===== src/rtl/definitions_pkg.sv =====
// Shared UART definitions: transmitter state and parity encodings, frame-length
// limits and the timing constants used by benches.
package definitions_pkg;

  localparam int CLOCK_PERIOD_NANOS = 10;
  localparam int DIVISOR            = 3;

  localparam int TX_MIN_BITS = 5;
  localparam int TX_MAX_BITS = 9;

  typedef enum logic [2:0] {IDLE, START, DATA, PARITY, STOP} tx_state_e;

  typedef enum logic [1:0] {
    NONE = 2'b00,
    EVEN = 2'b01,
    ODD  = 2'b10,
    MARK = 2'b11
  } parity_e;

endpackage


===== src/rtl/uart_tx_fifo.sv =====
// Synchronous show-ahead FIFO for the UART transmitter; rdata is the head entry
// whenever empty is low, and full is a registered flag.
module uart_tx_fifo #(
  parameter int DATA_W     = 9,
  parameter int FIFO_DEPTH = 8
) (
  input  logic                        clk,
  input  logic                        rstN,
  input  logic                        push,
  input  logic                        pop,
  input  logic [DATA_W-1:0]           wdata,
  output logic [DATA_W-1:0]           rdata,
  output logic                        full,
  output logic                        empty,
  output logic [$clog2(FIFO_DEPTH):0] count
);

  localparam int AW = $clog2(FIFO_DEPTH);

  logic [DATA_W-1:0] mem [FIFO_DEPTH];
  logic [AW-1:0]     wr_ptr;
  logic [AW-1:0]     rd_ptr;
  logic [AW:0]       count_d;
  logic              do_push;
  logic              do_pop;

  assign do_push = push && !full;
  assign do_pop  = pop && !empty;
  assign empty   = (count == '0);
  assign rdata   = mem[rd_ptr];

  always_comb begin
    count_d = count;
    if (do_push && !do_pop)
      count_d = count + (AW+1)'(1);
    else if (!do_push && do_pop)
      count_d = count - (AW+1)'(1);
  end

  // Full is taken from the next count so tx_ready never sees tx_valid combinationally.
  always_ff @(posedge clk or negedge rstN) begin
    if (!rstN) begin
      wr_ptr <= '0;
      rd_ptr <= '0;
      count  <= '0;
      full   <= 1'b0;
    end else begin
      if (do_push) wr_ptr <= wr_ptr + AW'(1);
      if (do_pop)  rd_ptr <= rd_ptr + AW'(1);
      count <= count_d;
      full  <= (count_d == (AW+1)'(FIFO_DEPTH));
    end
  end

  always_ff @(posedge clk) begin
    if (do_push) mem[wr_ptr] <= wdata;
  end

endmodule


===== src/rtl/uart_tx_param.sv =====
// FIFO-buffered UART transmitter with per-frame data length (5..9), parity mode
// and stop-bit count, latched when each word is popped.
module uart_tx_param
  import definitions_pkg::*;
#(
  parameter int DATA_W     = 9,
  parameter int OVERSAMPLE = 16,
  parameter int FIFO_DEPTH = 8
) (
  input  logic                        clk,
  input  logic                        rstN,
  input  logic                        s_tick,
  input  logic                        tx_valid,
  output logic                        tx_ready,
  input  logic [DATA_W-1:0]           tx_data,
  input  logic [3:0]                  cfg_data_bits,
  input  logic [1:0]                  cfg_parity,
  input  logic                        cfg_stop2,
  output logic                        busy,
  output logic                        done,
  output logic                        err,
  output logic [$clog2(FIFO_DEPTH):0] fifo_count,
  output logic                        tx_out
);

  localparam int            TW        = (OVERSAMPLE > 1) ? $clog2(OVERSAMPLE) : 1;
  localparam logic [TW-1:0] TICK_LAST = TW'(OVERSAMPLE - 1);

  tx_state_e         state, state_d;
  logic [TW-1:0]     tick_cnt, tick_d;
  logic [3:0]        bit_cnt, bit_d;
  logic [DATA_W-1:0] shreg, shreg_d;
  logic [3:0]        nbits, nbits_d;
  parity_e           par_mode, par_mode_d;
  logic              stop2, stop2_d;
  logic              par_bit, par_bit_d;
  logic              tx_d;
  logic              pop;
  logic              bit_end;
  logic              cfg_ok;
  logic              full;
  logic              empty;
  logic [DATA_W-1:0] head;

  function automatic logic calc_parity(input logic [DATA_W-1:0] d, input logic [3:0] n,
                                       input parity_e mode);
    logic x;
    x = 1'b0;
    for (int i = 0; i < DATA_W; i++)
      if (i < int'(n)) x = x ^ d[i];
    case (mode)
      EVEN:    calc_parity = x;
      ODD:     calc_parity = ~x;
      default: calc_parity = 1'b1;
    endcase
  endfunction

  uart_tx_fifo #(
    .DATA_W     (DATA_W),
    .FIFO_DEPTH (FIFO_DEPTH)
  ) u_fifo (
    .clk   (clk),
    .rstN  (rstN),
    .push  (tx_valid && tx_ready),
    .pop   (pop),
    .wdata (tx_data),
    .rdata (head),
    .full  (full),
    .empty (empty),
    .count (fifo_count)
  );

  assign tx_ready = !full;
  assign busy     = (state != IDLE) || !empty;
  assign bit_end  = s_tick && (tick_cnt == TICK_LAST);
  assign cfg_ok   = (cfg_data_bits >= 4'(TX_MIN_BITS)) && (cfg_data_bits <= 4'(TX_MAX_BITS));

  always_comb begin
    state_d    = state;
    tick_d     = tick_cnt;
    bit_d      = bit_cnt;
    shreg_d    = shreg;
    nbits_d    = nbits;
    par_mode_d = par_mode;
    stop2_d    = stop2;
    par_bit_d  = par_bit;
    pop        = 1'b0;
    done       = 1'b0;
    err        = 1'b0;
    tx_d       = 1'b1;

    if (s_tick) tick_d = bit_end ? '0 : tick_cnt + TW'(1);

    unique case (state)
      IDLE: begin
        if (!empty) begin
          pop = 1'b1;
          if (cfg_ok) begin
            state_d    = START;
            tick_d     = '0;
            bit_d      = '0;
            shreg_d    = head;
            nbits_d    = cfg_data_bits;
            par_mode_d = parity_e'(cfg_parity);
            stop2_d    = cfg_stop2;
            par_bit_d  = calc_parity(head, cfg_data_bits, parity_e'(cfg_parity));
          end else begin
            err = 1'b1;
          end
        end
      end
      START: begin
        if (bit_end) begin
          state_d = DATA;
          bit_d   = '0;
        end
      end
      DATA: begin
        if (bit_end) begin
          if (bit_cnt == nbits - 4'd1) begin
            state_d = (par_mode != NONE) ? PARITY : STOP;
            bit_d   = '0;
          end else begin
            bit_d   = bit_cnt + 4'd1;
            shreg_d = shreg >> 1;
          end
        end
      end
      PARITY: begin
        if (bit_end) begin
          state_d = STOP;
          bit_d   = '0;
        end
      end
      STOP: begin
        if (bit_end) begin
          if (bit_cnt == {3'b000, stop2}) begin
            state_d = IDLE;
            done    = 1'b1;
          end else begin
            bit_d = bit_cnt + 4'd1;
          end
        end
      end
      default: state_d = IDLE;
    endcase

    // The line level is registered from the state being entered.
    unique case (state_d)
      START:   tx_d = 1'b0;
      DATA:    tx_d = shreg_d[0];
      PARITY:  tx_d = par_bit_d;
      default: tx_d = 1'b1;
    endcase
  end

  always_ff @(posedge clk or negedge rstN) begin
    if (!rstN) begin
      state    <= IDLE;
      tick_cnt <= '0;
      bit_cnt  <= '0;
      tx_out   <= 1'b1;
    end else begin
      state    <= state_d;
      tick_cnt <= tick_d;
      bit_cnt  <= bit_d;
      tx_out   <= tx_d;
    end
  end

  always_ff @(posedge clk) begin
    shreg    <= shreg_d;
    nbits    <= nbits_d;
    par_mode <= par_mode_d;
    stop2    <= stop2_d;
    par_bit  <= par_bit_d;
  end

endmodule


===== config.mk =====
export PLATFORM = ihp-sg13g2
export DESIGN_NAME = uart_tx_param
export DESIGN_NICKNAME = d
export VERILOG_FILES = /design/src/rtl/definitions_pkg.sv /design/src/rtl/uart_tx_fifo.sv /design/src/rtl/uart_tx_param.sv
export SDC_FILE = /design/constraint.sdc
export NUM_CORES = 1
export LEC_CHECK = 0
export ABC_AREA = 1
export BUFFER_PORTS_ARGS = -buffer_cell sg13g2_buf_2
export CORE_ASPECT_RATIO = 0.6
export CORE_UTILIZATION = 45
export CTS_CLUSTER_DIAMETER = 150
export DETAILED_ROUTE_END_ITERATION = 10
export PLACE_DENSITY_LB_ADDON = 0.15
export SYNTH_ARGS = -nofsm -noshare
export SYNTH_HDL_FRONTEND = slang
export SYNTH_HIERARCHICAL = 1
export SYNTH_SLANG_ARGS = --single-unit

===== constraint.sdc =====
create_clock -name clk -period 2.4 [get_ports clk]
set_input_delay 0.24 -clock clk [delete_from_list [all_inputs] [get_ports clk]]
set_output_delay 0.24 -clock clk [all_outputs]
set_load 0.1 [all_outputs]

===== ihp-sg13g2_excerpts/config.mk =====
# From ihp-sg13g2/config.mk (excerpt)
# A value set with ?= is a default, which the design's own settings replace.
export DONT_USE_CELLS += \
sg13g2_lgcp_1 \
sg13g2_sighold \
sg13g2_slgcp_1 \
sg13g2_dfrbp_2
export CORE_MARGIN ?= 17.5
export PLACE_DENSITY ?= 0.65
export MIN_ROUTING_LAYER    ?= Metal2
export MAX_ROUTING_LAYER    ?= Metal5

===== ihp-sg13g2_excerpts/tech.lef =====
# From ihp-sg13g2/lef/sg13g2_tech.lef (excerpt)
LAYER Metal1
  TYPE ROUTING ;
  DIRECTION HORIZONTAL ;
  PITCH 0.42 ;
  WIDTH 0.16 ;
END Metal1
LAYER Metal2
  TYPE ROUTING ;
  DIRECTION VERTICAL ;
  PITCH 0.48 ;
  WIDTH 0.20 ;
END Metal2
LAYER Metal3
  TYPE ROUTING ;
  DIRECTION HORIZONTAL ;
  PITCH 0.42 ;
  WIDTH 0.20 ;
END Metal3
LAYER Metal4
  TYPE ROUTING ;
  DIRECTION VERTICAL ;
  PITCH 0.48 ;
  WIDTH 0.20 ;
END Metal4
LAYER Metal5
  TYPE ROUTING ;
  DIRECTION HORIZONTAL ;
  PITCH 0.42 ;
  WIDTH 0.20 ;
END Metal5
# From ihp-sg13g2/lef/sg13g2_stdcell.lef (excerpt)
SITE CoreSite
  CLASS CORE ;
  SIZE 0.48 BY 3.78 ;
END CoreSite

===== ihp-sg13g2_excerpts/setRC.tcl =====
# From ihp-sg13g2/setRC.tcl (excerpt)
# Resistance in kohm and capacitance in pF, per um of wire. Final timing uses extracted values instead.
set_layer_rc -layer Metal2 -resistance 2.53519E-03 -capacitance 1.69121E-04
set_layer_rc -layer Metal3 -resistance 1.54329E-03 -capacitance 1.82832E-04
set_layer_rc -layer Metal4 -resistance 6.31424E-04 -capacitance 1.66454E-04
set_layer_rc -layer Metal5 -resistance 6.84051E-04 -capacitance 8.57431E-05
set_wire_rc -signal -resistance 2.07259E-03 -capacitance 1.73072E-04
set_wire_rc -clock -resistance 2.48603E-03 -capacitance 1.44812E-04

===== ihp-sg13g2_excerpts/cells.lib =====
/* Excerpt of the cell library that the flow read, with its values unchanged. Cells: for some kinds
   of gate, the type with the most total area after synthesis of the first run. It also covers part
   of the worst setup path after synthesis of the first run. Some of that path's arcs have their
   delay table, with only the index points near the path's slews and loads. Everything else is left
   out. */
/* ihp-sg13g2/lib/sg13g2_stdcell_typ_1p20V_25C.lib */
library (sg13g2_stdcell_typ_1p20V_25C) {
  delay_model : table_lookup;
  capacitive_load_unit (1,pf);
  leakage_power_unit : "1pW";
  time_unit : "1ns";
  voltage_unit : "1V";
  nom_temperature : 25;
  nom_voltage : 1.2;
  operating_conditions (sg13g2_stdcell_typ_1p20V_25C) {
    process : 1;
    temperature : 25;
    voltage : 1.2;
  }
  lu_table_template (TIMING_DELAY_7x7ds1) {
    variable_1 : input_net_transition;
    variable_2 : total_output_net_capacitance;
  }
  cell (sg13g2_dfrbpq_1) {
    area : 48.9888;
    cell_leakage_power : 510.516;
    pin (Q) {
      direction : "output";
      function : "IQ";
      timing () {
        related_pin : "CLK";
        timing_sense : non_unate;
        timing_type : rising_edge;
        cell_rise (TIMING_DELAY_7x7ds1) {
          index_1 ("0.0186, 0.0966");
          index_2 ("0.108, 0.18");
          values ( \
            "0.456284, 0.655461", \
            "0.494267, 0.693571" \
          );
        }
      }
    }
    pin (CLK) {
      direction : "input";
      capacitance : 0.00276968;
    }
    pin (D) {
      direction : "input";
      capacitance : 0.00141962;
    }
    pin (RESET_B) {
      direction : "input";
      capacitance : 0.00508666;
    }
    ff (IQ,IQN) {
      clear : "RESET_B'";
      clocked_on : "CLK";
      next_state : "D";
    }
  }
  cell (sg13g2_inv_1) {
    area : 5.4432;
    pin (Y) {
      direction : "output";
      function : "!(A)";
      timing () {
        related_pin : "A";
        timing_sense : negative_unate;
        timing_type : combinational;
        cell_fall (TIMING_DELAY_7x7ds1) {
          index_1 ("0.0186, 0.0966");
          index_2 ("0.001, 0.0234, 0.039");
          values ( \
            "0.0198838, 0.0721482, 0.106608", \
            "0.0396842, 0.11785, 0.155482" \
          );
        }
      }
    }
    pin (A) {
      direction : "input";
      capacitance : 0.00286745;
    }
  }
  cell (sg13g2_nand2_1) {
    area : 7.2576;
    cell_leakage_power : 81.2456;
    pin (Y) {
      direction : "output";
      function : "!(A*B)";
      timing () {
        related_pin : "B";
        timing_sense : negative_unate;
        timing_type : combinational;
        cell_rise (TIMING_DELAY_7x7ds1) {
          index_1 ("0.0966, 0.174");
          index_2 ("0.001, 0.0234");
          values ( \
            "0.0522366, 0.133473", \
            "0.0659379, 0.1681" \
          );
        }
      }
    }
    pin (A) {
      direction : "input";
      capacitance : 0.00288593;
    }
    pin (B) {
      direction : "input";
      capacitance : 0.00297812;
    }
  }
  cell (sg13g2_nor2_1) {
    area : 7.2576;
    pin (Y) {
      direction : "output";
      function : "!(A+B)";
      timing () {
        related_pin : "A";
        timing_sense : negative_unate;
        timing_type : combinational;
        cell_rise (TIMING_DELAY_7x7ds1) {
          index_1 ("0.0186, 0.0966");
          index_2 ("0.001, 0.0234, 0.039");
          values ( \
            "0.0419479, 0.172917, 0.262696", \
            "0.0656106, 0.20404, 0.294121" \
          );
        }
        cell_fall (TIMING_DELAY_7x7ds1) {
          index_1 ("0.174, 0.3294, 0.6408");
          index_2 ("0.001, 0.0234, 0.039");
          values ( \
            "0.0665129, 0.158645, 0.202051", \
            "0.0866908, 0.21205, 0.267323", \
            "0.113926, 0.290583, 0.365769" \
          );
        }
      }
    }
    pin (A) {
      direction : "input";
      capacitance : 0.00304068;
    }
    pin (B) {
      direction : "input";
      capacitance : 0.00291906;
    }
  }
  cell (sg13g2_nor2b_1) {
    area : 9.072;
    pin (Y) {
      direction : "output";
      function : "!(A+!B_N)";
      timing () {
        related_pin : "B_N";
        timing_sense : positive_unate;
        timing_type : combinational;
        cell_rise (TIMING_DELAY_7x7ds1) {
          index_1 ("0.174, 0.3294, 0.6408");
          index_2 ("0.0648, 0.108");
          values ( \
            "0.49739, 0.746092", \
            "0.529099, 0.777586", \
            "0.574097, 0.822785" \
          );
        }
      }
    }
    pin (A) {
      direction : "input";
      capacitance : 0.00292348;
    }
    pin (B_N) {
      direction : "input";
      capacitance : 0.00226593;
    }
  }
  cell (sg13g2_o21ai_1) {
    area : 9.072;
    cell_leakage_power : 126.64;
    pin (Y) {
      direction : "output";
      function : "!((A1+A2)*B1)";
    }
    pin (A1) {
      direction : "input";
      capacitance : 0.00337155;
    }
    pin (A2) {
      direction : "input";
      capacitance : 0.0033406;
    }
    pin (B1) {
      direction : "input";
      capacitance : 0.00320963;
    }
  }
}

After elaboration in Yosys (flattened, before gate mapping)

Memory sizes are Yosys's and may differ from the RTL's.
Index checks and enable logic that the tools add are counted.

$add $sub $neg: 7
$lt $le $gt $ge: 11
Eq/ne operators: 20
Mux-type cells: 81
Bitwise logic cells: 10
Reduce and logical (&&, ||, !) cells: 22

Operator list:

| cell                                                               | count |
|---|---|
| two-way mux 4 bit                                                  | 14 |
| two-way mux 1 bit                                                  | 49 |
| two-way mux 9 bit                                                  | 4 |
| two-way mux 3 bit                                                  | 9 |
| case mux 9 bit (2 select lines)                                    | 1 |
| < comparator 3 x 4 -> 1 bit (first input constant)                 | 4 |
| case mux 4 bit (4 select lines)                                    | 1 |
| case mux 3 bit (5 select lines)                                    | 1 |
| adder 4 x 1 -> 4 bit (second input constant)                       | 3 |
| == test 3 x 2 -> 1 bit (second input constant)                     | 4 |
| != test 2 bit (second input constant)                              | 6 |
| == test 4 bit (second input constant)                              | 2 |
| < comparator 1 x 4 -> 1 bit (first input constant)                 | 2 |
| < comparator 2 x 4 -> 1 bit (first input constant)                 | 2 |
| subtractor 4 x 1 -> 4 bit (second input constant)                  | 2 |
| XOR 1 bit                                                          | 8 |
| logical AND 1 bit                                                  | 7 |
| AND reduction 7 bit                                                | 1 |
| adder 3 x 1 -> 3 bit (second input constant)                       | 2 |
| == test 3 x 1 -> 1 bit (second input constant)                     | 2 |
| AND reduction 5 bit                                                | 1 |
| == test 4 x 1 -> 1 bit                                             | 1 |
| == test 4 bit                                                      | 1 |
| greater-or-equal comparator 4 x 3 -> 1 bit (second input constant) | 1 |
| other kinds (18)                                                   | 23 |

Register bits: 40
RAM bits: 72
Input port bits: 20
Output and inout port bits: 9
Logic and storage cells: 166
Memories: 1

Memories:

| name       | words | bits a word | read ports | clocked after memory_dff | wr ports | RTL line           | RTL |
|---|---|---|---|---|---|---|---|
| u_fifo.mem | 8     | 9           | 1          | 0                        | 1        | uart_tx_fifo.sv:20 | `logic [DATA_W-1:0] mem [FIFO_DEPTH];` |

Logic depth before layout (Yosys ltp)

Gate-level depths: netlist of the first run.

Word-level depth: 51
Depth in mapped cells: 19
Gate-level depth less buffers: 18

Hierarchy

Netlist of the first run, hierarchy kept.

Modules (own cells, without submodules):

| module        | instances | cells an instance | area each (um2) | sequential area each (um2) |
|---|---|---|---|---|
| uart_tx_fifo  | 1         | 399               | 6,925.2         | 4,066.1 |
| uart_tx_param | 1         | 235               | 3,182.2         | 1,420.7 |

Least setup slack after synthesis of the first run

Ideal clock, no wire load.

Path kind: reg2out
Start: register u_fifo.count[2]
End: output err
Arrival time: 1.652 ns
Required time: 2.160 ns
Slack: 0.508 ns
Cell stages (with the launch flop): 6
Path buffers: 0
Cell sequence: dfrbpq_1 > nor2_1 > nand2_1 > inv_1 > nor2_1 > nor2b_1

Word-level cells in the longest chain between the ends: 3

Ends and longest elaborated chain:

| what                     | RTL line            | RTL |
|---|---|---|
| start: declaration       | uart_tx_fifo.sv:15  | `output logic [$clog2(FIFO_DEPTH):0] count` |
| start signal: assignment | uart_tx_fifo.sv:50  | `count <= count_d;` |
| zero test 4 bit          | uart_tx_fifo.sv:29  | `assign empty = (count == '0);` |
| via empty                | uart_tx_param.sv:42 | `logic empty;` |
| two-way mux 1 bit        | uart_tx_param.sv:96 | `if (!empty) begin` |
| two-way mux 1 bit        | uart_tx_param.sv:94 | `unique case (state)` |
| end: declaration         | uart_tx_param.sv:21 | `output logic err,` |

The timed path passes the listed nets, and every way through them passes these cells.

Worst setup path in the final report of the first run

Start: register u_fifo.rd_ptr[1]
End: register tx_out

Elaborated cells on any way between the ends: 54
Classes of those cells: mux: 44; bitwise: 9; memory: 1

RTL lines:

| what                              | RTL line             | RTL |
|---|---|---|
| start: declaration                | uart_tx_fifo.sv:22   | `logic [AW-1:0] rd_ptr;` |
| start signal: assignment          | uart_tx_fifo.sv:49   | `if (do_pop) rd_ptr <= rd_ptr + AW'(1);` |
| memory (8 x 9 bit) *              | -                    |  |
| via head[5]                       | uart_tx_param.sv:43  | `logic [DATA_W-1:0] head;` |
| XOR 1 bit *                       | uart_tx_param.sv:50  | `if (i < int'(n)) x = x ^ d[i];` |
| two-way mux 1 bit *               | uart_tx_param.sv:50  |  |
| two-way mux 1 bit *               | uart_tx_param.sv:98  | `if (cfg_ok) begin` |
| two-way mux 1 bit *               | uart_tx_param.sv:96  |  |
| two-way mux 1 bit *               | uart_tx_param.sv:94  |  |
| XOR 1 bit                         | uart_tx_param.sv:50  |  |
| [13 not listed]                   | -                    |  |
| two-way mux 1 bit *               | uart_tx_param.sv:94  |  |
| NOT 1 bit                         | uart_tx_param.sv:53  | `ODD: calc_parity = ~x;` |
| case mux 1 bit (2 select lines) * | uart_tx_param.sv:51  | `case (mode)` |
| two-way mux 1 bit *               | uart_tx_param.sv:98  |  |
| two-way mux 1 bit *               | uart_tx_param.sv:96  |  |
| two-way mux 1 bit *               | uart_tx_param.sv:94  |  |
| via par_bit_d                     | uart_tx_param.sv:36  | `logic par_bit, par_bit_d;` |
| case mux 1 bit (3 select lines) * | uart_tx_param.sv:149 | `unique case (state_d)` |
| end signal: assignment            | uart_tx_param.sv:167 | `tx_out <= tx_d;` |
| end: declaration                  | uart_tx_param.sv:23  | `output logic tx_out` |

Mark *: on every way through the listed nets, which the timed path passes. The rest lies on a longest branch. The select of a mux whose other input is x is not followed.
A chain may end at the register's enable or synchronous reset.

Use of the excerpt's cells after synthesis of the first run

Cells by type:

| library cell                  | count | area of all instances (um2) |
|---|---|---|
| dfrbpq_1                      | 112   | 5,486.7 |
| nand2_1                       | 110   | 798.3 |
| o21ai_1                       | 86    | 780.2 |
| nor2_1                        | 57    | 413.7 |
| inv_1                         | 62    | 337.5 |
| nor2b_1                       | 6     | 54.4 |
| types not in the excerpt (25) | 201   | 2,236.5 |
| all cells                     | 634   | 10,107.4 |

Slew, load and delay along the worst setup path after synthesis of the first run

Ideal clock, no wire load.

Path kind: reg2out
Launch clock arrival: 0.0000 ns

Arcs:

| library cell | arc      | edges        | slew at the input (ns) | fanout | load (pF) | cell delay (ns) |
|---|---|---|---|---|---|---|
| dfrbpq_1     | CLK to Q | rise to rise | 0.0000                 | 5      | 0.1148    | 0.4660 |
| nor2_1       | A to Y   | rise to fall | 0.4696                 | 2      | 0.0057    | 0.1299 |
| nand2_1      | B to Y   | fall to rise | 0.0979                 | 4      | 0.0144    | 0.1014 |
| inv_1        | A to Y   | rise to fall | 0.0832                 | 3      | 0.0091    | 0.0628 |
| nor2_1       | A to Y   | fall to rise | 0.0456                 | 6      | 0.0236    | 0.1846 |
| nor2b_1      | B_N to Y | rise to rise | 0.2099                 | 1      | 0.1000    | 0.7073 |

Arrival time: 1.6520 ns
Required time: 2.1600 ns
Slack: 0.5080 ns

==> results.md, run 1 <==
- The number of iterations in the first detailed-routing pass is 4.
- The number of hold-slack violations in the final timing report is 0.
- Measured along the y axis, the die boundary spans 151 um.
- The number of DRC markers after the initial detailed-route iteration is 236.
- The footprint of the multi-input gates is 3970 sq um.
- The max-slew violation count came to 0.
- The mapped netlist covers 10,100 sq um.
- The ratio of total power to cell area is 673 nW/um^2.
- The design area is 11,800 sq um.
- At the worst endpoint, the arrival time is 2.21 ns.
- The via-per-instance ratio is 5.70.
- The final reports fail on fanout limit.
- The maximum frequency from static timing analysis is 0.493 GHz.
- The class of the most critical hold timing path is primary input to flip-flop.
- Entering global routing, the biggest net connects 17 pins.
- The half-perimeter wire length after placement is 14,800 um.
- The antenna diode count is 0.
- The final cell count without fillers is 777.
- At the placement stage, the worst setup path has a slack of 0.404 ns.
- The post-synthesis register bit count is 112.
- The total overflow reported by the global router is 0.
- At the later pin of the worst-skew pair, clock insertion delay measures 0.30 ns.
- The clock passes through at most 2 buffers.
- The most common library cell in the layout ignoring fill and taps is sg13g2_dfrbpq_1.
- The TritonCTS clock tree is built.
- The floorplan core area is 21,900 sq um.
- The cell count after placement is 760.
- Pin placement for this block handled 29 I/O pins.
- A synthesized cell averages 15.9 sq um.
- The sum of routed wire segments on Metal2 is 8540 um.
- The post-route clock skew is 0.00615 ns.
- The tree is rooted in a sg13g2_buf_8.
- The total power of the final layout is 7.92 mW.
- The final critical path takes up 84.5% of the cycle.
- The number of warning messages in the yosys log is 4.
- Setup violations remaining at the end of the flow were counted as 0.
- The final-layout fill cell count is 1,222.
- Dividing the detail-routed wire length by the instance count gives 24.1 um.
- From synthesis to final layout, the design area changed by 16.5%.
- The number of max-fanout violations in the final report came to 1.
- The net count of the finished layout is 799.
- The via count of the first global-routing pass is 4,641.
- VDD sags by at most 9.24 mV.
- The slew of the pin with the lowest slew margin is 0.533 ns.
- After layout, the minimum clock period comes to 2.03 ns.
- The leakage power summed over all cells is 694 nW.
- After clock tree synthesis, the clock-pin slew on the worst setup and hold paths is 0.03 ns.
- The setup slack on the worst flop-to-flop path is 0.37 ns.
- The overall global routing resource usage is 7.64%.
- Counting every sink on the clock net gives 112.
- The H-tree depth is 4.
- The count of vias placed by the detailed router is 4,429.
- The cell count after synthesis is 634.
- Of the cells placed in the final design, the portion with a size suffix greater than 1 is 9.27%.
- Counting distinct cell types in the post-synthesis netlist gives 31.
- In this run the post-CTS setup repair buffer count came out at 0.
- The final layout contains routed wiring with a total length of 18,700 um.
- Summing all placed instances gives a cell area of 11,000 sq um.
- During tapcell insertion the tool placed 0 well taps.
- At the end of routability-driven placement, the weighted congestion stood at 0.463.
- Setup repair after global routing left no endpoint under its margin.
- The initial cell density of the core is 46.2%.
- The residual antenna-violating net count after detailed routing is 0.
- The length of routed Metal4 wiring is 163 um.
- In the post-route analysis, the smallest setup slack over all paths is 0.372 ns.
- For this run, design rule violations remaining after detail routing come to 0.
- STA classifies the critical path endpoint as a flip-flop.
- Input and output buffers added on the ports amount to 28.
- The wire length on Metal3 is 10,000 um.
- The global-route wire length before repair is 29,600 um.
- The final setup TNS is 0 ns.
- The number of antenna violations at the first check in global routing was 0.
- The setup path with the least slack is of type flip-flop to flip-flop.
- The hold buffer count at CTS is 0.
- The number of gates resized after CTS is 0.
- The library cells used most frequently in the layout, excluding fill and tap cells, are sg13g2_dfrbpq_1, sg13g2_nand2_1, sg13g2_tiehi.
- The die is 228 um wide.
- At the worst endpoint, the required time is 2.58 ns.
- The floorplan has 30 rows.
- The number of clock buffers added by TritonCTS is 17.
- The type of origin of the critical path is a flip-flop.
- The sequential cell area is 5490 sq um.
- The sequential cell area fraction in the yosys report is 54.3%.
- The floorplan step defined a die boundary enclosing 34,500 sq um.
- In this run the tightest slew margin relative to its limit is 78.8%.
- The dominant synthesized flop cell is sg13g2_dfrbpq_1.
- The worst-path maximum fanout is 8.
- The flow ran to the end, but the final reports show violations.
- The max capacitance violation total is 0.
per-layer routing:
layer	GRT usage [%]	up-vias	share of wire, %
Metal5	0	-	0
Metal4	0	0	0.87
Metal3	14.6	44	54
Metal2	16.0	1999	46
Metal1	-	2386	-
logic make-up after synthesis:
kind of cell / after synthesis / share of synthesized area (%)
multiplexers: 10 / 1.80
buffers and inverters: 93 / 6.34
XOR/XNOR: 23 / 3.30
AND/OR/NAND/NOR: 235 / 18.6
AO/OA/AOI/OAI: 159 / 15.6
flip-flops: 112 / 54.3
other: 2 / 0.144
flip-flops by register name, indices dropped and copies added (netlist names), 2 cells and up:
signal,count
tick_cnt,4
u_fifo/rd_ptr,3
par_mode,2
state,3
u_fifo/wr_ptr,3
u_fifo/mem,72
nbits,4
shreg,9
u_fifo/count,4
bit_cnt,4
per-stage QoR:
step | hold slack (ns) | utilization [%]
floorplan | 0.266 | -
global route | 0.106 | 53.8
finish | 0.114 | 53.8
detailed placement | 0.281 | 50.4
global placement | 0.276 | 50.4
CTS | 0.104 | 53.8
synth_stat cells, types with 6 or more instances:
library cell       n  area share [%]
sg13g2_nand3_1    24             2.2
sg13g2_nand2_2     9            0.97
sg13g2_a22oi_1    17             1.8
sg13g2_a21oi_1    36             3.2
sg13g2_nand2b_1    6            0.54
sg13g2_o21ai_1    86             7.7
sg13g2_nor2_1     57             4.1
sg13g2_dfrbpq_1  112              54
sg13g2_a221oi_1   15             2.2
sg13g2_mux2_1     10             1.8
sg13g2_inv_1      62             3.3
sg13g2_nand2_1   110             7.9
sg13g2_buf_2       8            0.72
sg13g2_xnor2_1    21             3.0
sg13g2_buf_1      10            0.72
sg13g2_nor3_1      9            0.81
sg13g2_nor2b_1     6            0.54
power breakdown:
part           total [mW]  switching (mW)  internal [mW]
Combinational        2.34            1.47          0.880
Clock                1.52           0.518          0.998
Sequential           4.06           0.378           3.68
Total                7.92            2.36           5.56
cell type report:
type                            count  share of cell area, %
Multi-Input combinational cell    427                   33.7
Clock buffer                       17                   6.37
Sequential cell                   112                   46.6
Timing Repair Buffer               62                   4.33
Inverter                           70                   3.51
Tie cell                           89                   5.49
worst max-delay path, stage by stage, from the launching register on:
cell and delay, ns:
sg13g2_dfrbpq_1 0.25, sg13g2_inv_1 0.17, sg13g2_nor2_2 0.11, sg13g2_buf_1 0.18, sg13g2_a221oi_1 0.13, sg13g2_a22oi_1 0.22, sg13g2_inv_1 0.07, sg13g2_nand2_1 0.05
sg13g2_nand3_1 0.12, sg13g2_nand2_1 0.07, sg13g2_nand2_1 0.09, sg13g2_nand2_1 0.05, sg13g2_nand2_1 0.06, sg13g2_nand2_1 0.05, sg13g2_nand2_1 0.06, sg13g2_nand2_1 0.04
sg13g2_nand3_1 0.07, sg13g2_nand2_1 0.06, sg13g2_a21oi_1 0.05
path summary, 6_finish.rpt:
path / from / to / cells after the start
setup / recovery: u_fifo/rd_ptr[1] / tx_out / 18
hold / removal: tx_data[3] / u_fifo/mem[5][3] / 3
setup reg to reg: u_fifo/rd_ptr[1] / tx_out / 18
hold reg to reg: u_fifo/mem[1][8] / u_fifo/mem[1][8] / 2
max in group asynchronous: rstN / u_fifo/rd_ptr[1] / 3
min in group asynchronous: rstN / u_fifo/full / 2
(Power assumes the default switching activity.)
==> run 2, diff against run 1 <==
Clock period 2.4 ns to 1.94 ns, I/O delays scaled along.
==> results.md, run 2 (synthesized netlist as in run 1, its figures left out) <==
- The floorplan core area is 21,900 sq um (unchanged).
- The cell count after placement is 763 (+0.39%).
- The worst hold path terminates at nbits[3].
- The count of buffers from port buffering was 28 (unchanged).
- The routability congestion estimate was 0.468 (+1.1%).
- The antenna diode count is 0 (unchanged).
- The critical path goes through nor2_2, buf_8, a221oi_1, a22oi_1, buf_1, xnor2_1, nand3_1, nand2_2, xnor2_1, nand2b_1, nand2_1, nand2_1, nand3_1, nand2_1, a21oi_1.
- The half-perimeter wire length after placement was 15,200 um (+2.6%).
- The number of buffers created by CTS is 17 (unchanged).
- In this run the most critical hold path is launched from cfg_data_bits[2].
- The number of well taps is 0 (unchanged).
- The hold buffer count at CTS came to 0 (unchanged).
- The final cell count without fillers is 789 (+1.5%).
- The setup slack on the worst flop-to-flop path came to 0.16 ns (-0.21 ns).
- The slowest stage of the critical path is the sg13g2_dfrbpq_2 cell.
- STA classifies the critical path startpoint as a flip-flop.
- The worst voltage drop across the vdd grid came to 39.8 mV (+330%).
- The die span in y is 151 um (unchanged).
- The category of the worst setup path capture point is a flip-flop.
- The final-layout fill cell count is 1,222 (unchanged).
- The depth of the worst register-to-register path is 15 (-3).
- The worst-path maximum fanout is 7 (-1).
- The overall global routing resource usage came to 7.77% (+0.13 points).
- The number of sinks handled by clock tree synthesis was 112 (unchanged).
- The data required time of the worst path is 2.12 ns (-0.46 ns).
- The max capacitance violation total is 0 (unchanged).
- The residual antenna-violating net count after detailed routing is 0 (unchanged).
- The overall die area is 34,500 sq um (unchanged).
- The die width is 228 um (unchanged).
- The number of stages on the worst hold path is 2 (-1).
- The number of max-fanout violations in the final report is 1 (unchanged).
- The share of the core filled with cells in the final layout came to 54.8% (+1.0 points).
- In this run the critical register-to-register path is captured at tx_out.
- The startpoint identified for the worst register-to-register timing path is u_fifo/rd_ptr[0].
- The length of routed Metal4 wiring was 418 um (+160%).
- The slew of the pin with the lowest slew margin is 0.552 ns (+0.0199 ns).
- The most common library cell in the layout ignoring fill and taps is sg13g2_dfrbpq_1.
- The worst path buffer plus inverter count is 2 (-1).
- The via-per-instance ratio was 5.71 (+0.17%).
- Counting stages on the worst path, the most repeated cell is sg13g2_nand2_1.
- The number of hold-slack violations in the final timing report is 0 (unchanged).
- The wire length on Metal3 is 10,100 um (+1.0%).
- The net count of the finished layout is 811 (+1.5%).
- The share of the clock period used by the worst path is 91.9% (+7.4 points).
- The via count of the first global-routing pass is 4,725 (+1.8%).
- The delay of the slowest cell on the worst path is 0.23 ns (-0.02 ns).
- The clock transition at the registers of the reported paths came to 0.03 ns (about the same).
- Among cell families on the critical path, the largest total delay comes from simple AND/OR/NAND/NOR gates.
- The number of primary I/O pins is 29 (unchanged).
- The clock latency of the later-clocked register in the worst-skew pair is 0.30 ns (about the same).
- The final reports fail on fanout limit.
- The arrival time of data at the critical path endpoint is 1.96 ns (-0.25 ns).
- The worst hold path belongs to the class primary input to flip-flop.
- The H-tree depth is 4 (unchanged).
- The run finished, with violations left.
- The global-route wire length before repair is 30,300 um (+2.4%).
- The final setup TNS is 0 ns (unchanged).
- The number of iterations in the first detailed-routing pass was 4 (unchanged).
- The final setup violation count is 0 (unchanged).
- The total overflow reported by the global router was 0 (unchanged).
- The library cell used as clock root buffer is sg13g2_buf_8.
- In the layout the commonest cells are sg13g2_dfrbpq_1, sg13g2_nand2_1, sg13g2_tiehi.
- The ratio of total power to cell area was 841 nW/um^2 (+25%).
- The number of antenna violations at the first check in global routing is 0 (unchanged).
- The area growth from synthesis to layout is 18.7%.
- The maximum buffer depth of the clock tree is 2 (unchanged).
- The initial cell density of the core is 46.2% (unchanged).
- The count of vias placed by the detailed router came to 4,505 (+1.7%).
- The leakage power summed over all cells was 684 nW (-1.4%).
- The detailed-route DRC error count was 0 (unchanged).
- The flip-flop count of the largest register, all copies and words added is 72 (unchanged).
- The share of post-route cells with drive strength above 1 is 11.8% (+2.5 points).
- The number of DRC markers after the initial detailed-route iteration was 208 (-12%).
- The max-slew headroom at the worst pin came to 78.0% (-0.79 points).
- The maximum frequency from static timing analysis was 0.561 GHz (+14%).
- The post-route clock skew is 0.00323 ns (-0.00292 ns).
- The largest net degree at the start of global routing is 17 (unchanged).
- The number of placement rows was 30 (unchanged).
- The wire length per cell after detailed routing was 24.3 um (+0.85%).
- Counting flops per register, the top entry is u_fifo/mem.
- The total length of routed wires is 19,200 um (+2.4%).
- The sum of routed wire segments on Metal2 came to 8620 um (+1.0%).
- The minimum period implied by the final worst setup slack was 1.78 ns (-0.246 ns).
- The startpoint-to-endpoint class of the critical path is flip-flop to flip-flop.
- TritonCTS built the clock tree.
- The largest registers in the layout are u_fifo/mem: 72 flops, shreg: 9 flops.
- The max-slew violation count was 0 (unchanged).
-- run 2: worst max path at each step --
stage	startpoint	slack, ns	to	cells past startpoint
2_1_floorplan	u_fifo/count[2]	0.09	err	5
3_3_place_gp	u_fifo/rd_ptr[0]	0.11	tx_out	16
3_5_place_dp	u_fifo/rd_ptr[0]	0.03	tx_out	15
4_1_cts	u_fifo/rd_ptr[0]	0.01	tx_out	15
5_1_grt	u_fifo/rd_ptr[1]	-0.005	tx_out	16
6_report	u_fifo/rd_ptr[0]	0.16	tx_out	15
-- run 2: where the power goes --
group          internal [mW]  total [mW]  switching (mW)
clock                   1.23        1.88           0.649
sequential              4.56        5.02           0.458
combinational           1.26        3.18            1.92
-- run 2: what timing repair did --
| action | CTS | global route |
|---|---|---|
| resized for setup | 0 | 27 |
| setup buffers | 0 | 9 |
| endpoints found under the setup margin | 0 | 2 |
-- run 2: final cells by class --
class / count / area (sq um) / share of cell area [%]
multi-input combinational: 427 / 3990 / 33.3
inverter: 70 / 423 / 3.52
timing repair buffer: 74 / 693 / 5.78
clock buffer: 17 / 749 / 6.25
tie: 89 / 646 / 5.39
sequential: 112 / 5490 / 45.8
-- run 2: metal layers --
metal   vias to the layer above  track usage, %  part of all wire [%]
Metal1                     2410               -                     -
Metal2                     2016            16.2                    45
Metal3                       77            14.9                    53
Metal4                        2               0                   2.2
Metal5                        -               0                 0.021
-- run 2: metrics by stage --
stage	power (mW)	setup slack [ns]	instance area [sq um]	hold slack (ns)
after global routing	10.7	-0.00549	12000	0.0550
after CTS	9.91	0.0131	11800	0.0584
after global placement	7.87	0.107	11100	0.276
final	10.1	0.158	12000	0.0751
after detailed placement	8.00	0.0313	11100	0.282
after floorplan	7.14	0.0940	10700	0.266
-- run 2: worst register-to-register path, stage delays in order (launching register included) --
cell,delay [ns]
sg13g2_dfrbpq_2,0.23
sg13g2_nor2_2,0.17
sg13g2_buf_8,0.13
sg13g2_a221oi_1,0.08
sg13g2_a22oi_1,0.20
sg13g2_buf_1,0.13
sg13g2_xnor2_1,0.09
sg13g2_nand3_1,0.11
sg13g2_nand2_2,0.07
sg13g2_xnor2_1,0.09
sg13g2_nand2b_1,0.08
sg13g2_nand2_1,0.04
sg13g2_nand2_1,0.05
sg13g2_nand3_1,0.04
sg13g2_nand2_1,0.08
sg13g2_a21oi_1,0.07
==> run 3, diff against run 2 <==
Settings changed: ABC_AREA 1 to unset.
==> results.md, run 3 <==
- The number of hold-slack violations in the final timing report is 0 (unchanged).
- The number of warning messages in the yosys log came to 4 (unchanged).
- The half-perimeter wire length after placement is 12,800 um (-15%).
- Traced cell by cell, the critical path runs through buf_2, buf_1, mux4_1, mux2_1, nor2b_1, a22oi_1, o21ai_1, xnor2_1, a21o_1, nand4_1.
- The net count of the finished layout is 612 (-25%).
- The via count of the first global-routing pass is 3,918 (-17%).
- The design area came to 11,700 sq um (-2.5%).
- The delay of the slowest cell on the worst path came to 0.20 ns (-0.03 ns).
- The worst voltage drop across the vdd grid is 34.2 mV (-14%).
- The data required time of the worst path is 2.10 ns (-0.02 ns).
- The largest net degree at the start of global routing is 17 (unchanged).
- The share of post-route cells with drive strength above 1 is 10.2% (-1.6 points).
- The residual antenna-violating net count after detailed routing is 0 (unchanged).
- The count of vias placed by the detailed router was 3,550 (-21%).
- The H-tree depth was 4 (unchanged).
- Leaving out fill and tap cells, the most frequent cell in the layout is sg13g2_dfrbpq_1.
- The top-area cell type share of the netlist area came to 54.6% (+0.27 points).
- STA classifies the critical path startpoint as a flip-flop.
- The mean post-synth cell area is 22.4 sq um (+41%).
- The final-layout fill cell count is 1,151 (-5.8%).
- The number of well taps is 0 (unchanged).
- The placed cell area is 10,900 sq um (-1.1%).
- The total length of routed wires came to 17,000 um (-11%).
- The die span in y is 151 um (-0.19%).
- The slowest library cell on the worst path is sg13g2_buf_2.
- The sequential cell area was 5490 sq um (about the same).
- The leakage power summed over all cells was 710 nW (+3.9%).
- The number of buffers created by CTS is 17 (unchanged).
- The die width was 228 um (-0.21%).
- The total overflow reported by the global router was 0 (unchanged).
- The post-synthesis instance area is 10,100 sq um (-0.50%).
- The final setup TNS is 0 ns (unchanged).
- The maximum frequency from static timing analysis came to 0.560 GHz (-0.27%).
- Setup repair after global routing left no endpoint under its margin.
- The count of buffers from port buffering is 28 (unchanged).
- The maximum buffer depth of the clock tree is 2 (unchanged).
- The initial cell density of the core is 46.1% (-0.12 points).
- The via-per-instance ratio came to 6.02 (+5.4%).
- The hold buffer count at CTS came to 0 (unchanged).
- The count of cell types in the netlist is 31 (unchanged).
- The wire length per cell after detailed routing is 28.8 um (+19%).
- The final setup violation count is 0 (unchanged).
- The routability congestion estimate is 0.454 (-2.9%).
- The commonest cells after synthesis are sg13g2_dfrbpq_1, sg13g2_mux2_1, sg13g2_nor2_1, sg13g2_mux4_1, sg13g2_nand2_1.
- The detailed-route DRC error count came to 0 (unchanged).
- The clock latency of the later-clocked register in the worst-skew pair is 0.30 ns (about the same).
- The length of routed Metal4 wiring came to 149 um (-64%).
- The sum of routed wire segments on Metal2 was 7930 um (-8.1%).
- The number of max-fanout violations in the final report was 1 (unchanged).
- The max capacitance violation total is 0 (unchanged).
- The top cell types in the final layout, fill and taps aside, are sg13g2_dfrbpq_1, sg13g2_mux2_1, sg13g2_tiehi.
- The floorplan core area is 21,800 sq um (-0.25%).
- The max-slew violation count is 0 (unchanged).
- The share of the clock period used by the worst path is 92.1% (+0.25 points).
- From synthesis to final layout, the design area changed by 16.3%.
- The arrival time of data at the critical path endpoint is 1.95 ns (about the same).
- The largest delay contributor family on the critical path is compound AO/OA/AOI/OAI gates.
- The post-synthesis register bit count came to 112 (unchanged).
- The flow ran to the end, but the final reports show violations.
- The number of buffers inserted to repair setup after CTS is 0 (unchanged).
- The largest register by flop count is u_fifo/mem.
- The number of DRC markers after the initial detailed-route iteration came to 173 (-17%).
- The global-route wire length before repair is 26,900 um (-11%).
- The final reports fail on fanout limit.
- The antenna diode count was 0 (unchanged).
- The max-slew headroom at the worst pin is 85.9% (+8.0 points).
- The category of the worst setup path capture point is a flip-flop.
- The wire length on Metal3 came to 8920 um (-12%).
- The TritonCTS clock tree is built.
- In the post-synthesis netlist, the biggest area contributors are sg13g2_dfrbpq_1, sg13g2_mux2_1, sg13g2_mux4_1.
- The minimum period implied by the final worst setup slack is 1.79 ns (+0.00479 ns).
- In this run the clock root is driven by a sg13g2_buf_8.
- The number of antenna violations at the first check in global routing is 0 (unchanged).
- The number of primary I/O pins came to 29 (unchanged).
- The slew of the pin with the lowest slew margin came to 0.353 ns (-0.200 ns).
- The worst path buffer plus inverter count is 2 (unchanged).
- The footprint of the multi-input gates is 4230 sq um (+6.0%).
- The number of sinks handled by clock tree synthesis is 112 (unchanged).
- The post-route clock skew is 0.00334 ns (+0.000111 ns).
- The biggest area contributor in the post-synthesis netlist is sg13g2_dfrbpq_1.
- The number of placement rows was 30 (unchanged).
- The ratio of total power to cell area was 861 nW/um^2 (+2.4%).
- The flip-flop count of the largest register, all copies and words added is 72 (unchanged).
- The sequential cell area fraction in the yosys report was 54.6% (+0.27 points).
- The number of iterations in the first detailed-routing pass is 4 (unchanged).
- The number of gates resized after CTS came to 0 (unchanged).
- The largest registers in the layout are u_fifo/mem: 72 flops, shreg: 9 flops.
- sg13g2_dfrbpq_1 is the most common cell in the netlist.
- The class of the most critical hold timing path is primary input to flip-flop.
- The overall global routing resource usage is 6.99% (-0.78 points).
- The dominant synthesized flop cell is sg13g2_dfrbpq_1.
- The clock transition at the registers of the reported paths is 0.03 ns (about the same).
- The startpoint-to-endpoint class of the critical path is flip-flop to flip-flop.
- The cell count after synthesis is 448 (-29%).
- The worst-path maximum fanout came to 8 (+1).
- The overall die area came to 34,400 sq um (-0.40%).
[run 3: cell types whose count changed in the layout (fill, tap and decap cells not counted), sizes merged, moves of 28 or more]
cell / previous run / this run
inv: 70 / 16
a21oi: 36 / 8
nand2: 119 / 18
o21ai: 86 / 17
mux2: 10 / 91
nor2: 62 / 26
[run 3: final timing paths]
check                                      start          end  slack [ns]  depth (start not counted)
worst max-delay path            u_fifo/rd_ptr[0]      par_bit        0.15                         10
worst min-delay path            cfg_data_bits[3]     nbits[2]        0.07                          2
worst max register to register  u_fifo/rd_ptr[0]      par_bit        0.15                         10
worst min register to register          shreg[2]     shreg[2]        0.31                          2
max in group asynchronous                   rstN  u_fifo/full        1.49                          2
min in group asynchronous                   rstN   bit_cnt[0]        0.15                          1
[run 3: kinds of logic after synthesis]
group / Yosys count / share of synthesized area (%)
XOR/XNOR: 24 / 3.46
multiplexers: 109 / 23.2
flip-flops: 112 / 54.6
AO/OA/AOI/OAI: 45 / 4.52
AND/OR/NAND/NOR: 120 / 10.8
other: 2 / 0.144
buffers and inverters: 36 / 3.25
[run 3: area by class of cell]
class,instances,area share [%]
multi-input cells,298,36.2
clock buffers,17,6.41
repair buffers,58,4.22
tie cells,89,5.52
inverters,16,0.745
flip-flops and latches,112,46.9
[run 3: through the flow]
step	total power, mW	setup WS, ns	hold WS [ns]	instances	utilization, %
floorplan	7.52	0.0283	0.273	535	-
global placement	8.11	0.286	0.292	573	50.1
detailed placement	8.22	0.160	0.299	573	50.1
CTS	10.1	0.148	0.0483	590	53.6
global route	10.6	0.0376	0.0593	590	53.6
finish	10.1	0.153	0.0722	590	53.6
[run 3: report_power, final]
group | switching, mW | internal [mW] | total (mW)
Combinational | 1.35 | 1.65 | 3.00
Clock | 0.649 | 1.23 | 1.88
Sequential | 0.524 | 4.66 | 5.18
Total | 2.52 | 7.54 | 10.1
[run 3: metal layers]
metal   GRT usage (%)  vias up  share of wire (%)
Metal5              0        -                  0
Metal4              0        0               0.88
Metal3           13.0       30                 52
Metal2           15.1     1614                 47
Metal1              -     1906                  -
